===== config.mk =====
export PLATFORM = ihp-sg13g2
export DESIGN_NAME = mmio_uart
export DESIGN_NICKNAME = d
export VERILOG_FILES = /design/src/rtl/mmio_uart_pkg.sv /design/src/rtl/mmio_uart_fifo.sv /design/src/rtl/mmio_uart.sv
export SDC_FILE = /design/constraint.sdc
export NUM_CORES = 1
export LEC_CHECK = 0
export ABC_AREA = 1
export ABC_CLOCK_PERIOD_IN_PS = 8400
export BUFFER_PORTS_ARGS = -buffer_cell sg13g2_buf_2
export CORE_ASPECT_RATIO = 1.5
export CORE_MARGIN = 20
export CORE_UTILIZATION = 40
export CTS_CLUSTER_SIZE = 6
export DETAILED_ROUTE_END_ITERATION = 7
export GPL_ROUTABILITY_DRIVEN = 0
export REMOVE_ABC_BUFFERS = 1
export SYNTH_ARGS = -nofsm -noshare
export SYNTH_HDL_FRONTEND = slang
export SYNTH_HIERARCHICAL = 1
export SYNTH_SLANG_ARGS = --single-unit

===== constraint.sdc =====
create_clock -name clk -period 8.4 [get_ports clk]
set_input_delay 0.42 -clock clk [delete_from_list [all_inputs] [get_ports clk]]
set_output_delay 0.42 -clock clk [all_outputs]
set_load 0.005 [all_outputs]

===== src/rtl/mmio_uart_pkg.sv =====
// Shared definitions for the MMIO UART: register map, STATUS layout and FSM states.
package mmio_uart_pkg;

  localparam int unsigned DIV_W    = 16;
  localparam int unsigned STATUS_W = 7;

  localparam logic [1:0] OFF_TXDATA = 2'd0;
  localparam logic [1:0] OFF_RXDATA = 2'd1;
  localparam logic [1:0] OFF_STATUS = 2'd2;
  localparam logic [1:0] OFF_DIV    = 2'd3;

  localparam int unsigned ST_TX_BUSY     = 0;
  localparam int unsigned ST_TX_HOLD     = 1;
  localparam int unsigned ST_RX_NONEMPTY = 2;
  localparam int unsigned ST_RX_FULL     = 3;
  localparam int unsigned ST_RX_OVERRUN  = 4;
  localparam int unsigned ST_FRAME_ERR   = 5;
  localparam int unsigned ST_TX_DROP     = 6;

  localparam logic [DIV_W-1:0] DIV_MIN = 16'd2;

  typedef enum logic [1:0] {S_IDLE, S_START, S_DATA, S_STOP} uart_state_e;

endpackage


===== src/rtl/mmio_uart_fifo.sv =====
// Small synchronous FIFO; a pop on the same edge as a push into a full FIFO frees the slot first.
module mmio_uart_fifo #(
  parameter int unsigned DEPTH = 4,
  parameter int unsigned WIDTH = 8
) (
  input  logic             clk,
  input  logic             rst,
  input  logic             push,
  input  logic             pop,
  input  logic [WIDTH-1:0] din,
  output logic [WIDTH-1:0] head,
  output logic             empty,
  output logic             full
);
  localparam int unsigned AW = $clog2(DEPTH);

  logic [AW:0]      wptr;
  logic [AW:0]      rptr;
  logic [WIDTH-1:0] mem [DEPTH];
  logic             do_push;
  logic             do_pop;

  assign empty   = (wptr == rptr);
  assign full    = (wptr[AW] != rptr[AW]) && (wptr[AW-1:0] == rptr[AW-1:0]);
  assign do_pop  = pop && !empty;
  assign do_push = push && (!full || pop);
  assign head    = mem[rptr[AW-1:0]];

  always_ff @(posedge clk or posedge rst) begin
    if (rst) begin
      wptr <= '0;
      rptr <= '0;
    end else begin
      if (do_push) wptr <= wptr + (AW+1)'(1);
      if (do_pop)  rptr <= rptr + (AW+1)'(1);
    end
  end

  always_ff @(posedge clk) begin
    if (do_push) mem[wptr[AW-1:0]] <= din;
  end

endmodule


===== src/rtl/mmio_uart.sv =====
// MMIO-mapped 8N1 UART: one-byte TX hold register, RX FIFO, sticky error flags, runtime baud divisor.
module mmio_uart
  import mmio_uart_pkg::*;
#(
  parameter logic [31:0]      BASE_ADDR   = 32'h1000_0000,
  parameter logic [DIV_W-1:0] DEFAULT_DIV = 16'd868,
  parameter int unsigned      RX_DEPTH    = 4
) (
  input  logic        clk,
  input  logic        rst,
  input  logic [31:0] mmio_i_addr,
  input  logic [3:0]  mmio_i_wmask,
  input  logic [31:0] mmio_i_wdata,
  output logic [31:0] mmio_o_rdata,
  output logic        uart_o_tx,
  input  logic        uart_i_rx
);

  logic             hit_c, wr_c, wr_tx_c, wr_status_c, wr_div_c, rx_pop_c;
  logic [1:0]       sel_c;
  logic [DIV_W-1:0] div, div_wr_c;
  logic [7:0]       hold;
  logic             hold_full, rx_overrun, frame_err, tx_drop;
  logic [STATUS_W-1:0] status_c;
  logic [31:0]      rdata_c;
  logic             fifo_empty, fifo_full;
  logic [7:0]       fifo_head;

  uart_state_e      tx_state, tx_state_d;
  logic [DIV_W-1:0] tx_cnt, tx_cnt_d, tx_div, tx_div_d;
  logic [2:0]       tx_bit, tx_bit_d;
  logic [7:0]       tx_shift, tx_shift_d;
  logic             tx_d, tx_take_c, tx_end_c;

  uart_state_e      rx_state, rx_state_d;
  logic [DIV_W-1:0] rx_cnt, rx_cnt_d, rx_div, rx_div_d;
  logic [2:0]       rx_bit, rx_bit_d;
  logic [7:0]       rx_shift, rx_shift_d;
  logic             rx_meta, rx_s, rx_prev, rx_push_c, rx_ferr_c, rx_end_c, rx_half_c;

  logic unused_bits;
  assign unused_bits = ^{mmio_i_addr[1:0], mmio_i_wdata[31:16]};

  assign hit_c       = (mmio_i_addr[31:4] == BASE_ADDR[31:4]);
  assign sel_c       = mmio_i_addr[3:2];
  assign wr_c        = hit_c && (mmio_i_wmask != 4'd0);
  assign wr_tx_c     = wr_c && (sel_c == OFF_TXDATA) && mmio_i_wmask[0];
  assign rx_pop_c    = wr_c && (sel_c == OFF_RXDATA);
  assign wr_status_c = wr_c && (sel_c == OFF_STATUS) && mmio_i_wmask[0];
  assign wr_div_c    = wr_c && (sel_c == OFF_DIV) && (mmio_i_wmask[1:0] != 2'd0);
  assign div_wr_c    = {mmio_i_wmask[1] ? mmio_i_wdata[15:8] : div[15:8],
                        mmio_i_wmask[0] ? mmio_i_wdata[7:0]  : div[7:0]};

  always_comb begin
    status_c                 = '0;
    status_c[ST_TX_BUSY]     = (tx_state != S_IDLE);
    status_c[ST_TX_HOLD]     = hold_full;
    status_c[ST_RX_NONEMPTY] = !fifo_empty;
    status_c[ST_RX_FULL]     = fifo_full;
    status_c[ST_RX_OVERRUN]  = rx_overrun;
    status_c[ST_FRAME_ERR]   = frame_err;
    status_c[ST_TX_DROP]     = tx_drop;
  end

  always_comb begin
    rdata_c = '0;
    if (hit_c) begin
      case (sel_c)
        OFF_RXDATA: rdata_c = {fifo_empty, 23'd0, fifo_empty ? 8'd0 : fifo_head};
        OFF_STATUS: rdata_c = 32'(status_c);
        OFF_DIV:    rdata_c = {16'd0, div};
        default:    rdata_c = '0;
      endcase
    end
  end

  // A write into the hold register is accepted when the TX FSM drains it on the same edge.
  always_ff @(posedge clk or posedge rst) begin
    if (rst) begin
      mmio_o_rdata <= '0;
      div          <= DEFAULT_DIV;
      hold         <= '0;
      hold_full    <= 1'b0;
      rx_overrun   <= 1'b0;
      frame_err    <= 1'b0;
      tx_drop      <= 1'b0;
    end else begin
      mmio_o_rdata <= rdata_c;
      if (wr_div_c) div <= (div_wr_c < DIV_MIN) ? DIV_MIN : div_wr_c;
      if (wr_tx_c && (!hold_full || tx_take_c)) begin
        hold      <= mmio_i_wdata[7:0];
        hold_full <= 1'b1;
      end else if (tx_take_c) begin
        hold_full <= 1'b0;
      end
      if (rx_push_c && fifo_full && !rx_pop_c) rx_overrun <= 1'b1;
      else if (wr_status_c && mmio_i_wdata[ST_RX_OVERRUN]) rx_overrun <= 1'b0;
      if (rx_ferr_c) frame_err <= 1'b1;
      else if (wr_status_c && mmio_i_wdata[ST_FRAME_ERR]) frame_err <= 1'b0;
      if (wr_tx_c && hold_full && !tx_take_c) tx_drop <= 1'b1;
      else if (wr_status_c && mmio_i_wdata[ST_TX_DROP]) tx_drop <= 1'b0;
    end
  end

  always_ff @(posedge clk or posedge rst) begin
    if (rst) begin
      tx_state  <= S_IDLE;
      tx_cnt    <= '0;
      tx_bit    <= '0;
      tx_shift  <= '0;
      tx_div    <= DEFAULT_DIV;
      uart_o_tx <= 1'b1;
    end else begin
      tx_state  <= tx_state_d;
      tx_cnt    <= tx_cnt_d;
      tx_bit    <= tx_bit_d;
      tx_shift  <= tx_shift_d;
      tx_div    <= tx_div_d;
      uart_o_tx <= tx_d;
    end
  end

  // TX next state; the line level for the next bit is computed here and registered.
  always_comb begin
    tx_state_d = tx_state;
    tx_cnt_d   = tx_cnt + 16'd1;
    tx_bit_d   = tx_bit;
    tx_shift_d = tx_shift;
    tx_div_d   = tx_div;
    tx_d       = uart_o_tx;
    tx_take_c  = 1'b0;
    tx_end_c   = (tx_cnt == tx_div - 16'd1);
    case (tx_state)
      S_IDLE: begin
        tx_cnt_d = '0;
        tx_d     = 1'b1;
        if (hold_full) begin
          tx_take_c  = 1'b1;
          tx_shift_d = hold;
          tx_div_d   = div;
          tx_state_d = S_START;
          tx_d       = 1'b0;
        end
      end
      S_START: if (tx_end_c) begin
        tx_cnt_d   = '0;
        tx_bit_d   = '0;
        tx_state_d = S_DATA;
        tx_d       = tx_shift[0];
      end
      S_DATA: if (tx_end_c) begin
        tx_cnt_d = '0;
        if (tx_bit == 3'd7) begin
          tx_state_d = S_STOP;
          tx_d       = 1'b1;
        end else begin
          tx_bit_d   = tx_bit + 3'd1;
          tx_shift_d = {1'b0, tx_shift[7:1]};
          tx_d       = tx_shift[1];
        end
      end
      S_STOP: if (tx_end_c) begin
        tx_cnt_d = '0;
        if (hold_full) begin
          tx_take_c  = 1'b1;
          tx_shift_d = hold;
          tx_div_d   = div;
          tx_state_d = S_START;
          tx_d       = 1'b0;
        end else begin
          tx_state_d = S_IDLE;
          tx_d       = 1'b1;
        end
      end
      default: tx_state_d = S_IDLE;
    endcase
  end

  always_ff @(posedge clk or posedge rst) begin
    if (rst) begin
      rx_meta  <= 1'b1;
      rx_s     <= 1'b1;
      rx_prev  <= 1'b1;
      rx_state <= S_IDLE;
      rx_cnt   <= '0;
      rx_bit   <= '0;
      rx_shift <= '0;
      rx_div   <= DEFAULT_DIV;
    end else begin
      rx_meta  <= uart_i_rx;
      rx_s     <= rx_meta;
      rx_prev  <= rx_s;
      rx_state <= rx_state_d;
      rx_cnt   <= rx_cnt_d;
      rx_bit   <= rx_bit_d;
      rx_shift <= rx_shift_d;
      rx_div   <= rx_div_d;
    end
  end

  // RX next state: qualify the start bit at half a bit time, then sample once per bit.
  always_comb begin
    rx_state_d = rx_state;
    rx_cnt_d   = rx_cnt + 16'd1;
    rx_bit_d   = rx_bit;
    rx_shift_d = rx_shift;
    rx_div_d   = rx_div;
    rx_push_c  = 1'b0;
    rx_ferr_c  = 1'b0;
    rx_end_c   = (rx_cnt == rx_div - 16'd1);
    rx_half_c  = (rx_cnt == (rx_div >> 1) - 16'd1);
    case (rx_state)
      S_IDLE: begin
        rx_cnt_d = '0;
        if (rx_prev && !rx_s) begin
          rx_div_d   = div;
          rx_state_d = S_START;
        end
      end
      S_START: if (rx_half_c) begin
        rx_cnt_d   = '0;
        rx_bit_d   = '0;
        rx_state_d = rx_s ? S_IDLE : S_DATA;
      end
      S_DATA: if (rx_end_c) begin
        rx_cnt_d   = '0;
        rx_shift_d = {rx_s, rx_shift[7:1]};
        rx_bit_d   = rx_bit + 3'd1;
        if (rx_bit == 3'd7) rx_state_d = S_STOP;
      end
      S_STOP: if (rx_end_c) begin
        rx_cnt_d   = '0;
        rx_push_c  = rx_s;
        rx_ferr_c  = !rx_s;
        rx_state_d = S_IDLE;
      end
      default: rx_state_d = S_IDLE;
    endcase
  end

  mmio_uart_fifo #(.DEPTH(RX_DEPTH), .WIDTH(8)) u_rx_fifo (
    .clk   (clk),
    .rst   (rst),
    .push  (rx_push_c),
    .pop   (rx_pop_c),
    .din   (rx_shift),
    .head  (fifo_head),
    .empty (fifo_empty),
    .full  (fifo_full)
  );

endmodule

== Word level (Yosys, flattened, before mapping) ==
Memories as Yosys holds them, arrays and structs flattened.
Index checks and enable logic that the tools add are counted.

* RAM bits: 32
* Flip-flop bits (word level): 160
* Word-level logic and storage cells: 179
* Bits in read-only memories: 0
* Output and inout port bits: 33
* Input bits: 71
* Memories: 1
* Bits in latches: 0

* Bitwise logic cells: 0
* Reduce and logical (&&, ||, !) cells: 53
* Magnitude comparators: 1
* Divide/modulo/power cells: 0
* Shifts and indexed selects: 0
* Add/subtract/negate cells: 9
* Equal/unequal tests: 29
* Multiply operators: 0
* Multiplexer cells: 63

{| class="wikitable"
|+ Memories
! memory !! words !! width !! read ports !! clocked after memory_dff !! wr ports !! line !! RTL
|-
| u_rx_fifo.mem || 4 || 8 || 1 || 0 || 1 || mmio_uart_fifo.sv:19 || <nowiki>logic [WIDTH-1:0] mem [DEPTH];</nowiki>
|}

{| class="wikitable"
|+ Operators by type and width
! operator !! count
|-
| 2-to-1 mux 16 bit || 6
|-
| case mux 32 bit (3 select lines) || 1
|-
| case mux 16 bit (2 select lines) || 2
|-
| 2-to-1 mux 8 bit || 7
|-
| equality test 16 bit || 3
|-
| case mux 16 bit (3 select lines) || 1
|-
| adder 16 x 1 -> 16 bit, second input constant || 2
|-
| 2-to-1 mux 32 bit || 1
|-
| subtractor 16 x 1 -> 16 bit, second input constant || 2
|-
| equality test 28 x 25 -> 1 bit, second input constant || 1
|-
| case mux 8 bit (3 select lines) || 1
|-
| 2-to-1 mux 1 bit || 22
|-
| 2-to-1 mux 2 bit || 11
|-
| inequality test 2 bit, second input constant || 11
|-
| logical AND 1 bit || 20
|-
| nonzero test 2 bit || 9
|-
| < comparator 16 x 2 -> 1 bit, second input constant || 1
|-
| case mux 2 bit (4 select lines) || 2
|-
| subtractor 15 x 1 -> 16 bit, second input constant || 1
|-
| 2-to-1 mux 3 bit || 5
|-
| adder 3 x 1 -> 3 bit, second input constant || 4
|-
| equality test 2 bit, second input constant || 6
|-
| case mux 3 bit (2 select lines) || 2
|-
| AND reduction 5 bit || 2
|-
| 17 further kinds || 32
|}

== Logic depth before layout (Yosys ltp) ==
Gate-level depths: netlist (run 1).

* Depth in word-level cells: 7
* Depth in mapped cells: 23
* Mapped depth without buffers: 22

== By module ==
Netlist (run 1), hierarchy kept.

{| class="wikitable"
|+ Modules (own cells, without submodules)
! module !! cells an instance !! instances !! area an instance (µm²) !! seq. area each (µm²)
|-
| mmio_uart || 949 || 1 || 13,682.1 || 6,809.4
|-
| mmio_uart_fifo || 222 || 1 || 3,646.6 || 1,861.6
|}

== Least setup slack after synthesis (run 1) ==
Ideal clock, no wire load.

* Kind: flip-flop to flip-flop
* From: register rx_div[2]
* To: memory u_rx_fifo.mem[1][0]
* Period minus slack after synthesis: 2.152 ns
* Arrival: 2.032 ns
* Buffers on the path: 2
* Data required time: 8.280 ns
* Library setup time: 0.120 ns
* Setup slack: 6.248 ns
* Cell stages (with the launch flop): 21
* Cells stage by stage: dfrbpq_1 inv_1 nor2_2 nand3_1 nor2_2 nand3b_1 nor2_2 nand2_2 nor2_2 nand4_1 nand3_1 nand2_1 nor2_1 nand2_1 nor2b_2 inv_1 nor3_1 buf_2 buf_1 nand4_1 nand2_1

* Cells in the longest elaborated chain, start to end: 7

{| class="wikitable"
|+ Ends and longest elaborated chain
! what !! line !! RTL
|-
| from (decl) || mmio_uart.sv:36 || <nowiki>logic [DIV_W-1:0] rx_cnt, rx_cnt_d, rx_div, rx_div_d;</nowiki>
|-
| from (signal assigned) || mmio_uart.sv:197 || <nowiki>rx_div <= rx_div_d;</nowiki>
|-
| subtractor 16 x 1 -> 16 bit || mmio_uart.sv:210 || <nowiki>rx_end_c = (rx_cnt == rx_div - 16'd1);</nowiki>
|-
| equality test 16 bit || mmio_uart.sv:210 ||
|-
| 2-to-1 mux 1 bit || mmio_uart.sv:231 || <nowiki>S_STOP: if (rx_end_c) begin</nowiki>
|-
| 2-to-1 mux 1 bit || mmio_uart.sv:212 || <nowiki>case (rx_state)</nowiki>
|-
| net rx_push_c || mmio_uart.sv:39 || <nowiki>logic rx_meta, rx_s, rx_prev, rx_push_c, rx_ferr_c, rx_end_c, rx_half_c;</nowiki>
|-
| logical AND 1 bit || mmio_uart_fifo.sv:26 || <nowiki>assign do_push = push && (!full || pop);</nowiki>
|-
| 2-to-1 mux 1 bit || mmio_uart_fifo.sv:40 || <nowiki>if (do_push) mem[wptr[AW-1:0]] <= din;</nowiki>
|-
| 2-to-1 mux 1 bit (implied by the code) || mmio_uart_fifo.sv:40 ||
|-
| to (decl) || mmio_uart_fifo.sv:19 ||
|}

The timed path passes the listed nets, and every way through them passes these cells.

== Worst setup path after layout (run 1) ==
* From: register rx_div[2]
* To: memory u_rx_fifo.mem[1][6]

The elaborated chain is that of the path after synthesis.

==> results of run 1 <==
[routing by layer]
metal | share of wire | wire length (µm)
Metal2 | 0.62 | 20700
Metal4 | 0.037 | 1240
Metal3 | 0.34 | 11500
Metal5 | 0 | 0
[worst paths after layout]
check	from	endpoint	slack [ps]	cells after the start
min reg2reg	rx_meta$_DFF_PP1_	rx_s$_DFF_PP1_	190	0
max reg2reg	rx_div[2]$_DFFE_PP1P_	u_rx_fifo/mem[1][6]$_DFFE_PP_	5120	22
min in group asynchronous	rst	u_rx_fifo/wptr[1]$_DFFE_PP0P_	390	2
min	uart_i_rx	rx_meta$_DFF_PP1_	170	2
max	rx_div[2]$_DFFE_PP1P_	u_rx_fifo/mem[1][6]$_DFFE_PP_	5120	22
max in group asynchronous	rst	tx_cnt[11]$_DFF_PP0_	6640	8
[report_power, final]
group          total, mW  switching (mW)  internal (mW)
clock network      0.846           0.274          0.570
registers           1.17          0.0115           1.15
logic              0.105          0.0686         0.0362
total               2.12           0.355           1.76
[final cells by class]
cell class,count,share of cell area
flip-flops and latches,177,0.438
multi-input cells,813,0.375
clock buffers,49,0.0760
repair buffers,140,0.0578
inverters,115,0.0316
tie cells,47,0.0172
clock inverters,15,0.00413
[kinds of logic after synthesis]
logic type,Yosys count,synth area share
buffers and inverters,179,0.0709
muxes,10,0.0105
xor gates and xnor gates,51,0.0427
DFF,177,0.500
AOI/OAI and AO/OA,157,0.0854
and+or+nand+nor,595,0.289
other,2,0.000838
[Yosys cell counts (3+ instances only)]
library cell	n	area, µm²
a21o_1	3	38.1
a21oi_1	24	218
a22oi_1	16	174
buf_1	38	276
buf_2	11	99.8
buf_4	14	203
dfrbpq_1	177	8670
inv_1	115	626
mux2_1	10	181
nand2_1	255	1850
nand2_2	49	533
nand2b_1	12	109
nand3_1	52	472
nand3b_1	4	50.8
nand4_1	43	468
nor2_1	100	726
nor2_2	12	131
nor2b_1	10	90.7
nor3_1	44	399
nor4_1	5	54.4
o21ai_1	111	1010
or4_1	4	58.1
xnor2_1	41	595
xor2_1	10	145
[flip-flops by register name, summed over array words and instances (netlist names), 2 cells and up]
signal,flops
tx_cnt,16
rx_cnt,16
tx_state,2
hold,8
u_rx_fifo/wptr,3
u_rx_fifo/mem,32
tx_div,16
tx_bit,3
u_rx_fifo/rptr,3
rx_div,16
tx_shift,8
mmio_o_rdata,17
rx_shift,8
rx_state,2
rx_bit,3
div,16
[through the flow]
step           power (mW)  utilization  instances  hold slack (ps)  area [µm²]
2_1_floorplan        1.24            -       1152              184       17100
3_3_place_gp         1.28        0.430       1292              186       18200
3_5_place_dp         1.28        0.430       1292              186       18200
4_1_cts              2.12        0.468       1356              152       19800
5_1_grt              2.18        0.468       1356              156       19800
6_report             2.12        0.468       1356              172       19800
[worst max-delay path, delay by kind of cell, from the launching register on]
family        cells  cell delay [ps]
buf+inv           3              430
flops             1              220
simple gates     19             2480
==> key figures, run 1 <==
Run status
  – Outcome: complete, but fails checks
  – Failing checks: fanout limit

Detailed routing
  – Vias: 7976
  – Average routed wire per standard cell: 24.6 µm
  – DRT iter0 DRCs: 471
  – Via-to-Cell Ratio: 5.88
  – First drt pass iteration count: 5
  – # DRC: 0
  – Detail Route Antenna Nets: 0
  – Final WL: 33400 µm

STA
  – Final count of negative-setup-slack endpoints: 0
  – Hold Vio Cnt, Final: 0
  – Min Tclk post-route: 3280 ps
  – Slew Limit Headroom: 0.779
  – Slew Limit Fails: 0
  – Setup TNS: 0 ps
  – Max-fanout violation count: 1
  – Final worst slack: 5120 ps
  – Period Utilization, post-route: 0.390
  – Fmax achieved: 305 MHz
  – Clk_skew: 11.1 ps
  – Worst slew pin tran: 554 ps
  – RSZ-0062 raised after global routing: no

Global route
  – GR Util Metal3: 0.0869
  – Global route overflow: 0
  – Top Usage Layer GRT: Metal2
  – Metal4 Use GR: 0.000291
  – First-pass GRT wire length: 51400 µm
  – Vias in the first global route: 7622
  – Initial antenna violation count: 0
  – Total Routing Usage GR: 0.0726
  – Metal2 Use GR: 0.220
  – Largest net degree at the start of global routing: 17

Setup path
  – Setup crit end kind: flop
  – Worst path cell trace: inv_1 > nor2_2 > nand3_1 > nor2_2 > nand3b_1 > nor2_2 > nand2_2 > nor2_2 > nand2_1 > nand2_1 > nand2_1 > nand2_1 > nand3_1 > nor2_1 > nand2_1 > nor2b_2 > inv_1 > nor3_1 > buf_1 > nand3_1 > nand2_2 > nand2_1
  – CP Launch Type: flop
  – Most used cell, CP: nand2_1
  – Required @ worst endpoint: 8650 ps
  – Worst path max stage delay: 520 ps
  – Arr. time, crit path: 3530 ps
  – Worst path slowest cell: nand3_1
  – Category of the most critical setup path: reg2reg
  – Crit Path Max Fanout: 8

Clock tree
  – Clock Tree Buf Depth: 3
  – CTS tree: done
  – Clock transition at path regs: 30 ps
  – CTS H-tree lvls: 5
  – TritonCTS sink count: 177
  – Setup Fix Bufs, Post-CTS: 0
  – CTS Buf Count: 49
  – # resized after CTS: 0
  – CTS Root Cell: buf_8
  – Hold_buf cts: 0
  – Clock Latency Late Sink: 380 ps

Logic synthesis
  – Unique cell type count in the Yosys netlist: 33
  – Primary FF master, synth: dfrbpq_1
  – Register area share after synthesis: 0.500
  – Seq cells post-synth: 177
  – Ys Warns: 4
  – Syn_area_per_cell: 14.8 µm²
  – Post-Synthesis Cells: 1171
  – Cell Area, Synth: 0.0173 mm²

Floorplan
  – IO Pins: 104
  – DIE WIDTH: 210 µm
  – CORE AREA: 0.0423 mm²
  – Die H: 295 µm
  – Std-Cell Rows: 66
  – Initial Utilization: 0.410
  – Die ar.: 0.0619 mm²
  – Well Taps: 0

Power
  – Leak: 1490 nW
  – Peak VDD IR: 2.56 mV
  – P per Cell Area: 107 mW/mm²

Layout
  – Multi-input logic area: 0.00742 mm²
  – Area growth, synth to finish: 14.2%
  – ANT cells: 0
  – Most frequent cells in the layout: nand2_1, dfrbpq_1, inv_1
  – Fin nets: 1414
  – Share of layout cells above drive strength 1: 0.136
  – Commonest non-fill, non-tap cell in the layout: nand2_1
  – Register area: 0.00867 mm²
  – Fillers: 2577

Placement
  – Final HPWL DP: 26100 µm
  – Placement Setup Slack: 5130 ps
  – # port buffers: 70

Flow run
  – Max Cap Violations: 0

Worst hold path
  – Min-Delay Path Class: in2reg
(Power assumes the default switching activity.)
==> run 2: changes to the inputs <==
Settings changed: ABC_CLOCK_PERIOD_IN_PS 8400 to 2700.
Clock period 8.4 ns to 2.7 ns, I/O delays scaled along.
==> run 2 against run 1 <==
Net effect: the flow still finishes with violations (fanout limit); non-clock buffer count increased by 44; critical path depth increased by 1; setup slack got worse by 4900 ps; clock skew decreased by 0.63 ps; critical endpoint is now u_rx_fifo/mem[0][4]$_DFFE_PP_; highest routed layer unchanged.
==> key figures, run 2 (same netlist as run 1, synthesis figures left out) <==
Floorplan
  – Die H: 295 µm (unchanged)
  – Well Taps: 0 (unchanged)
  – CORE AREA: 0.0423 mm² (unchanged)
  – IO Pins: 104 (unchanged)
  – Std-Cell Rows: 66 (unchanged)
  – Die ar.: 0.0619 mm² (unchanged)
  – Initial Utilization: 0.410 (unchanged)
  – DIE WIDTH: 210 µm (unchanged)

Setup path
  – R2R cell count: 23 (was 22)
  – Reg2reg start: rx_div[2]$_DFFE_PP1P_ (unchanged)
  – Setup crit end kind: flop (unchanged)
  – Delay-heaviest family, CP: simple AND/OR/NAND/NOR gates (unchanged)
  – Critical Path Start: rx_div[2]$_DFFE_PP1P_ (unchanged)
  – Worst path max stage delay: 200 ps (was 520 ps)
  – Arr. time, crit path: 2720 ps (was 3530 ps)
  – Crit path to: u_rx_fifo/mem[0][4]$_DFFE_PP_ (was u_rx_fifo/mem[1][6]$_DFFE_PP_)
  – Most used cell, CP: nor2_2 (was nand2_1)
  – Worst path slowest cell: dfrbpq_2 (was nand3_1)
  – Crit path depth: 23 (was 22)
  – CP Launch Type: flop (unchanged)
  – Reg-to-reg endpoint: u_rx_fifo/mem[0][4]$_DFFE_PP_ (was u_rx_fifo/mem[1][6]$_DFFE_PP_)
  – WP buf/inv: 6 (was 3)
  – Worst path cell trace: inv_2 > nor2_2 > nand3_1 > nor2_2 > nand3b_1 > nor2_2 > nand2_2 > nor2_2 > nand2_2 > buf_1 > nand2_1 > xnor2_1 > o21ai_1 > nor2_1 > nand2_1 > nor2b_2 > inv_2 > nor3_2 > buf_8 > buf_2 > buf_2 > nand4_1 > nand2_2 (was inv_1 > nor2_2 > nand3_1 > nor2_2 > nand3b_1 > nor2_2 > nand2_2 > nor2_2 > nand2_1 > nand2_1 > nand2_1 > nand2_1 > nand3_1 > nor2_1 > nand2_1 > nor2b_2 > inv_1 > nor3_1 > buf_1 > nand3_1 > nand2_2 > nand2_1)
  – Crit Path Max Fanout: 8 (unchanged)
  – Reg2Reg Setup Slack: 230 ps (was 5120 ps)
  – Required @ worst endpoint: 2950 ps (was 8650 ps)
  – Category of the most critical setup path: reg2reg (unchanged)

Placement
  – Final HPWL DP: 27400 µm (was 26100 µm)
  – Placed Area: 0.0183 mm² (was 0.0182 mm²)
  – # port buffers: 70 (unchanged)

Power
  – Peak VDD IR: 3.77 mV (was 2.56 mV)
  – Leak: 1470 nW (was 1490 nW)
  – P per Cell Area: 326 mW/mm² (was 107 mW/mm²)

Detailed routing
  – Average routed wire per standard cell: 25.1 µm (was 24.6 µm)
  – Top sig layer: Metal4 (unchanged)
  – Metal3 WL: 12100 µm (was 11500 µm)
  – Detail Route Antenna Nets: 0 (unchanged)
  – Metal4 wire len: 1120 µm (was 1240 µm)
  – Vias: 8315 (was 7976)
  – Via-to-Cell Ratio: 5.94 (was 5.88)
  – DRT iter0 DRCs: 435 (was 471)
  – Final WL: 35100 µm (was 33400 µm)
  – First drt pass iteration count: 4 (was 5)
  – Wl on Metal2: 21900 µm (was 20700 µm)
  – # DRC: 0 (unchanged)

Layout
  – Final Cell Area: 0.0203 mm² (was 0.0198 mm²)
  – Most frequent cells in the layout: nand2_1, dfrbpq_1, inv_1 (unchanged)
  – Max reg flops: 32 (unchanged)
  – Commonest non-fill, non-tap cell in the layout: nand2_1 (unchanged)
  – Register area: 0.00867 mm² (about the same)
  – ANT cells: 0 (unchanged)
  – Fin nets: 1458 (was 1414)
  – Fillers: 2501 (was 2577)
  – Area growth, synth to finish: 17.2% (was 14.2%)
  – Share of layout cells above drive strength 1: 0.148 (was 0.136)
  – Multi-input logic area: 0.00743 mm² (was 0.00742 mm²)

Clock tree
  – TritonCTS sink count: 177 (unchanged)
  – CTS tree: done (unchanged)
  – CTS Root Cell: buf_8 (unchanged)
  – CTS H-tree lvls: 5 (unchanged)
  – Clock Latency Late Sink: 370 ps (was 380 ps)
  – Clock transition at path regs: 30 ps (about the same)
  – CTS Buf Count: 49 (unchanged)
  – Clock Tree Buf Depth: 3 (unchanged)

STA
  – Worst slew pin tran: 394 ps (was 554 ps)
  – Hold Vio Cnt, Final: 0 (unchanged)
  – Max-fanout violation count: 1 (unchanged)
  – Slew Limit Headroom: 0.843 (was 0.779)
  – Slew Limit Fails: 0 (unchanged)
  – Fmax achieved: 405 MHz (was 305 MHz)
  – Final count of negative-setup-slack endpoints: 0 (unchanged)
  – Clk_skew: 10.4 ps (was 11.1 ps)
  – Period Utilization, post-route: 0.914 (was 0.390)
  – Min Tclk post-route: 2470 ps (was 3280 ps)
  – Worst hold slack: 30.5 ps (was 172 ps)

Global route
  – Vias in the first global route: 7977 (was 7622)
  – Largest net degree at the start of global routing: 17 (unchanged)
  – Initial antenna violation count: 0 (unchanged)
  – First-pass GRT wire length: 54100 µm (was 51400 µm)
  – Total Routing Usage GR: 0.0761 (was 0.0726)
  – Global route overflow: 0 (unchanged)

Run status
  – Outcome: complete, but fails checks (unchanged)
  – Failing checks: fanout limit (unchanged)

Worst hold path
  – Min-Delay Path Class: in2reg (unchanged)

Flow run
  – Max Cap Violations: 0 (unchanged)
## run 2: worst min-delay path by stage
| stage | startpoint | to | cells after the start |
|---|---|---|---|
| detailed placement | rx_meta$_DFF_PP1_ | rx_s$_DFF_PP1_ | 0 |
| CTS | mmio_i_addr[2] | hold_full$_DFFE_PP0P_ | 4 |
| global route | mmio_i_wdata[9] | div[9]$_DFFE_PP1P_ | 4 |
| global placement | rx_meta$_DFF_PP1_ | rx_s$_DFF_PP1_ | 0 |
| floorplan | rx_meta$_DFF_PP1_ | rx_s$_DFF_PP1_ | 0 |
| finish | mmio_i_wdata[9] | div[9]$_DFFE_PP1P_ | 4 |
## run 2: metrics by stage
step	setup WS (ps)	TNS (ps)	util	instances	total power, mW
6_report	233	0	0.481	1400	6.62
2_1_floorplan	-889	-31840	-	1152	3.87
5_1_grt	-27.2	-123	0.481	1400	6.81
3_5_place_dp	69.9	0	0.434	1310	3.98
4_1_cts	19.9	0	0.475	1384	6.63
3_3_place_gp	142	0	0.434	1310	3.97
## run 2: worst min-delay path: stages
cell and delay [ps]:
buf_2 50, nand2_1 50, o21ai_1 60, o21ai_1 70
## run 2: routing by layer
layer,GRT usage,vias to the layer above
Metal5,0,-
Metal4,0.000508,0
Metal3,0.0909,188
Metal2,0.231,3779
Metal1,-,4348
## run 2: final cells by class
| cell class | count | share of cell area |
|---|---|---|
| clock buffers | 49 | 0.0740 |
| multi-input cells | 813 | 0.366 |
| inverters | 115 | 0.0310 |
| tie cells | 47 | 0.0168 |
| clock inverters | 15 | 0.00402 |
| flip-flops and latches | 177 | 0.427 |
| repair buffers | 184 | 0.0815 |
## run 2: what timing repair did
action | CTS | global route
endpoints found under the setup margin | 0 | 74
hold endpoints to repair | 11 | 2
setup buffers | 0 | 14
hold buffers | 10 | 2
gates resized for setup | 0 | 14
## run 2: report_power, final
part           internal [mW]  switching, mW
Combinational          0.141          0.218
Clock                   1.77          0.860
Sequential              3.59         0.0378
Total                   5.51           1.12
==> run 3: changes to the inputs <==
Settings changed: CAP_MARGIN from default to 30, CTS_BUF_LIST from default to sg13g2_buf_2 sg13g2_buf_4 sg13g2_buf_8.
==> run 3 against run 2 <==
Net effect: the run still ends with fanout limit unresolved; wire length down 0.67%; total power decreased by 8.0%; design area down 2.9%; cell count fell by 1.1%; critical path depth shrank 2; maximum frequency up 0.33%; sequential cell count stayed put; critical path type unchanged; first-iteration DRC count fell by 0.69%; core utilization shrank 1.4 points; worst hold slack got worse by 6.1 ps; non-clock buffer count shrank 16; critical endpoint unchanged; largest power group unchanged.
==> key figures, run 3 (same netlist as run 1, synthesis figures left out) <==
Run status
  – Outcome: complete, but fails checks (unchanged)
  – Failing checks: fanout limit (unchanged)

Global route
  – Largest net degree at the start of global routing: 17 (unchanged)
  – Vias in the first global route: 7936 (was 7977)
  – Global route overflow: 0 (unchanged)
  – First-pass GRT wire length: 53800 µm (was 54100 µm)
  – Initial antenna violation count: 0 (unchanged)
  – Total Routing Usage GR: 0.0758 (was 0.0761)

Floorplan
  – Initial Utilization: 0.410 (unchanged)
  – Well Taps: 0 (unchanged)
  – Die ar.: 0.0619 mm² (unchanged)
  – Die H: 295 µm (unchanged)
  – IO Pins: 104 (unchanged)
  – DIE WIDTH: 210 µm (unchanged)
  – Std-Cell Rows: 66 (unchanged)
  – CORE AREA: 0.0423 mm² (unchanged)

Setup path
  – Crit path to: u_rx_fifo/mem[0][4]$_DFFE_PP_ (unchanged)
  – Setup crit end kind: flop (unchanged)
  – Reg2Reg Setup Slack: 240 ps (was 230 ps)
  – CP Launch Type: flop (unchanged)
  – Worst path slowest cell: dfrbpq_2 (unchanged)
  – Reg-to-reg endpoint: u_rx_fifo/mem[0][4]$_DFFE_PP_ (unchanged)
  – R2R cell count: 21 (was 23)
  – Crit Path Max Fanout: 8 (unchanged)
  – Most used cell, CP: nor2_2 (unchanged)
  – Category of the most critical setup path: reg2reg (unchanged)
  – Worst path cell trace: inv_2 > nor2_2 > nand3_1 > nor2_2 > nand3b_1 > nor2_2 > nand2_2 > nor2_2 > nand4_1 > nand3_1 > nand2_1 > nor2_1 > nand2_1 > nor2b_2 > inv_2 > nor3_2 > buf_8 > buf_2 > buf_2 > nand4_1 > nand2_2 (was inv_2 > nor2_2 > nand3_1 > nor2_2 > nand3b_1 > nor2_2 > nand2_2 > nor2_2 > nand2_2 > buf_1 > nand2_1 > xnor2_1 > o21ai_1 > nor2_1 > nand2_1 > nor2b_2 > inv_2 > nor3_2 > buf_8 > buf_2 > buf_2 > nand4_1 > nand2_2)
  – Arr. time, crit path: 2650 ps (was 2720 ps)
  – Critical Path Start: rx_div[2]$_DFFE_PP1P_ (unchanged)
  – Reg2reg start: rx_div[2]$_DFFE_PP1P_ (unchanged)
  – Required @ worst endpoint: 2890 ps (was 2950 ps)
  – Worst path max stage delay: 210 ps (was 200 ps)

Layout
  – Max reg flops: 32 (unchanged)
  – Most frequent cells in the layout: nand2_1, dfrbpq_1, inv_1 (unchanged)
  – ANT cells: 0 (unchanged)
  – Area growth, synth to finish: 13.8% (was 17.2%)
  – Fillers: 2554 (was 2501)
  – Fin nets: 1442 (was 1458)
  – Share of layout cells above drive strength 1: 0.147 (was 0.148)
  – Commonest non-fill, non-tap cell in the layout: nand2_1 (unchanged)

Detailed routing
  – First drt pass iteration count: 5 (was 4)
  – Detail Route Antenna Nets: 0 (unchanged)
  – Average routed wire per standard cell: 25.2 µm (was 25.1 µm)
  – # DRC: 0 (unchanged)
  – Via-to-Cell Ratio: 5.96 (was 5.94)
  – Vias: 8250 (was 8315)
  – DRT iter0 DRCs: 432 (was 435)
  – Final WL: 34900 µm (was 35100 µm)

STA
  – Clk_skew: 5.03 ps (was 10.4 ps)
  – Final worst slack: 241 ps (was 233 ps)
  – Final count of negative-setup-slack endpoints: 0 (unchanged)
  – Slew Limit Fails: 0 (unchanged)
  – Max-fanout violation count: 1 (unchanged)
  – Hold Vio Cnt, Final: 0 (unchanged)
  – Worst hold slack: 24.3 ps (was 30.5 ps)
  – Setup TNS: 0 ps (unchanged)
  – Min Tclk post-route: 2460 ps (was 2470 ps)
  – Worst slew pin tran: 396 ps (was 394 ps)
  – Period Utilization, post-route: 0.911 (was 0.914)
  – Fmax achieved: 407 MHz (was 405 MHz)
  – Slew Limit Headroom: 0.842 (was 0.843)

Placement
  – # port buffers: 70 (unchanged)
  – Final HPWL DP: 27400 µm (unchanged)
  – Placement Setup Slack: 69.9 ps (unchanged)

Power
  – P per Cell Area: 309 mW/mm² (was 326 mW/mm²)
  – Leak: 1490 nW (was 1470 nW)
  – Peak VDD IR: 12.0 mV (was 3.77 mV)
  – Power Total: 6.10 mW (was 6.62 mW)

Worst hold path
  – Min-Delay Path Class: in2reg (unchanged)

Clock tree
  – TritonCTS sink count: 177 (unchanged)
  – Clock Latency Late Sink: 310 ps (was 370 ps)
  – CTS H-tree lvls: 5 (unchanged)
  – CTS tree: done (unchanged)
  – CTS Root Cell: buf_8 (unchanged)
  – Clock transition at path regs: 30 ps (about the same)
  – Clock Tree Buf Depth: 3 (unchanged)
  – CTS Buf Count: 49 (unchanged)

Flow run
  – Max Cap Violations: 0 (unchanged)
## run 3: worst min path at each step
stage	start	to	slack, ps	cells past startpoint
detailed placement	rx_meta$_DFF_PP1_	rx_s$_DFF_PP1_	180	0
CTS	mmio_i_wdata[4]	hold[4]$_DFFE_PP0P_	1	3
global route	mmio_i_wdata[4]	hold[4]$_DFFE_PP0P_	9	3
floorplan	rx_meta$_DFF_PP1_	rx_s$_DFF_PP1_	180	0
finish	mmio_i_wdata[4]	hold[4]$_DFFE_PP0P_	20	3
global placement	rx_meta$_DFF_PP1_	rx_s$_DFF_PP1_	190	0
## run 3: metal layers
| layer | GRT usage | vias up | wire [µm] |
|---|---|---|---|
| Metal1 | - | 4314 | - |
| Metal5 | 0 | - | 9 |
| Metal4 | 0.000508 | 4 | 1530 |
| Metal2 | 0.230 | 3716 | 21400 |
| Metal3 | 0.0905 | 216 | 12000 |
## run 3: area by class of cell
| type | instances | area (µm²) | share of cell area |
|---|---|---|---|
| repair buffers | 168 | 1420 | 0.0718 |
| clock buffers | 49 | 1160 | 0.0586 |
| tie cells | 47 | 341 | 0.0173 |
| inverters | 115 | 630 | 0.0319 |
| multi-input cells | 813 | 7430 | 0.377 |
| clock inverters | 15 | 81.6 | 0.00414 |
| flip-flops and latches | 177 | 8670 | 0.440 |
## run 3: critical path, delay by kind of cell, from the launching register on
| family | cells | cell delay [ps] |
|---|---|---|
| DFF | 1 | 210 |
| buffers and inverters | 5 | 440 |
| and+or+nand+nor | 16 | 1680 |
## run 3: stage by stage
| step | utilization | std cells | instance area, µm² |
|---|---|---|---|
| 6_report | 0.467 | 1384 | 19700 |
| 5_1_grt | 0.467 | 1384 | 19700 |
| 4_1_cts | 0.464 | 1375 | 19600 |
| 3_5_place_dp | 0.434 | 1310 | 18300 |
| 3_3_place_gp | 0.434 | 1310 | 18300 |
| 2_1_floorplan | - | 1152 | 17100 |
## run 3: repair_timing
item,in CTS,in global routing
endpoints found under the setup margin,0,72
setup buffers,0,8
hold buffers,1,1
resized for setup,0,11
endpoints found under the hold margin,1,1
## run 3: where the power goes
part           switching, mW  internal [mW]
clock network          0.792           1.35
logic                  0.211          0.118
registers             0.0379           3.59
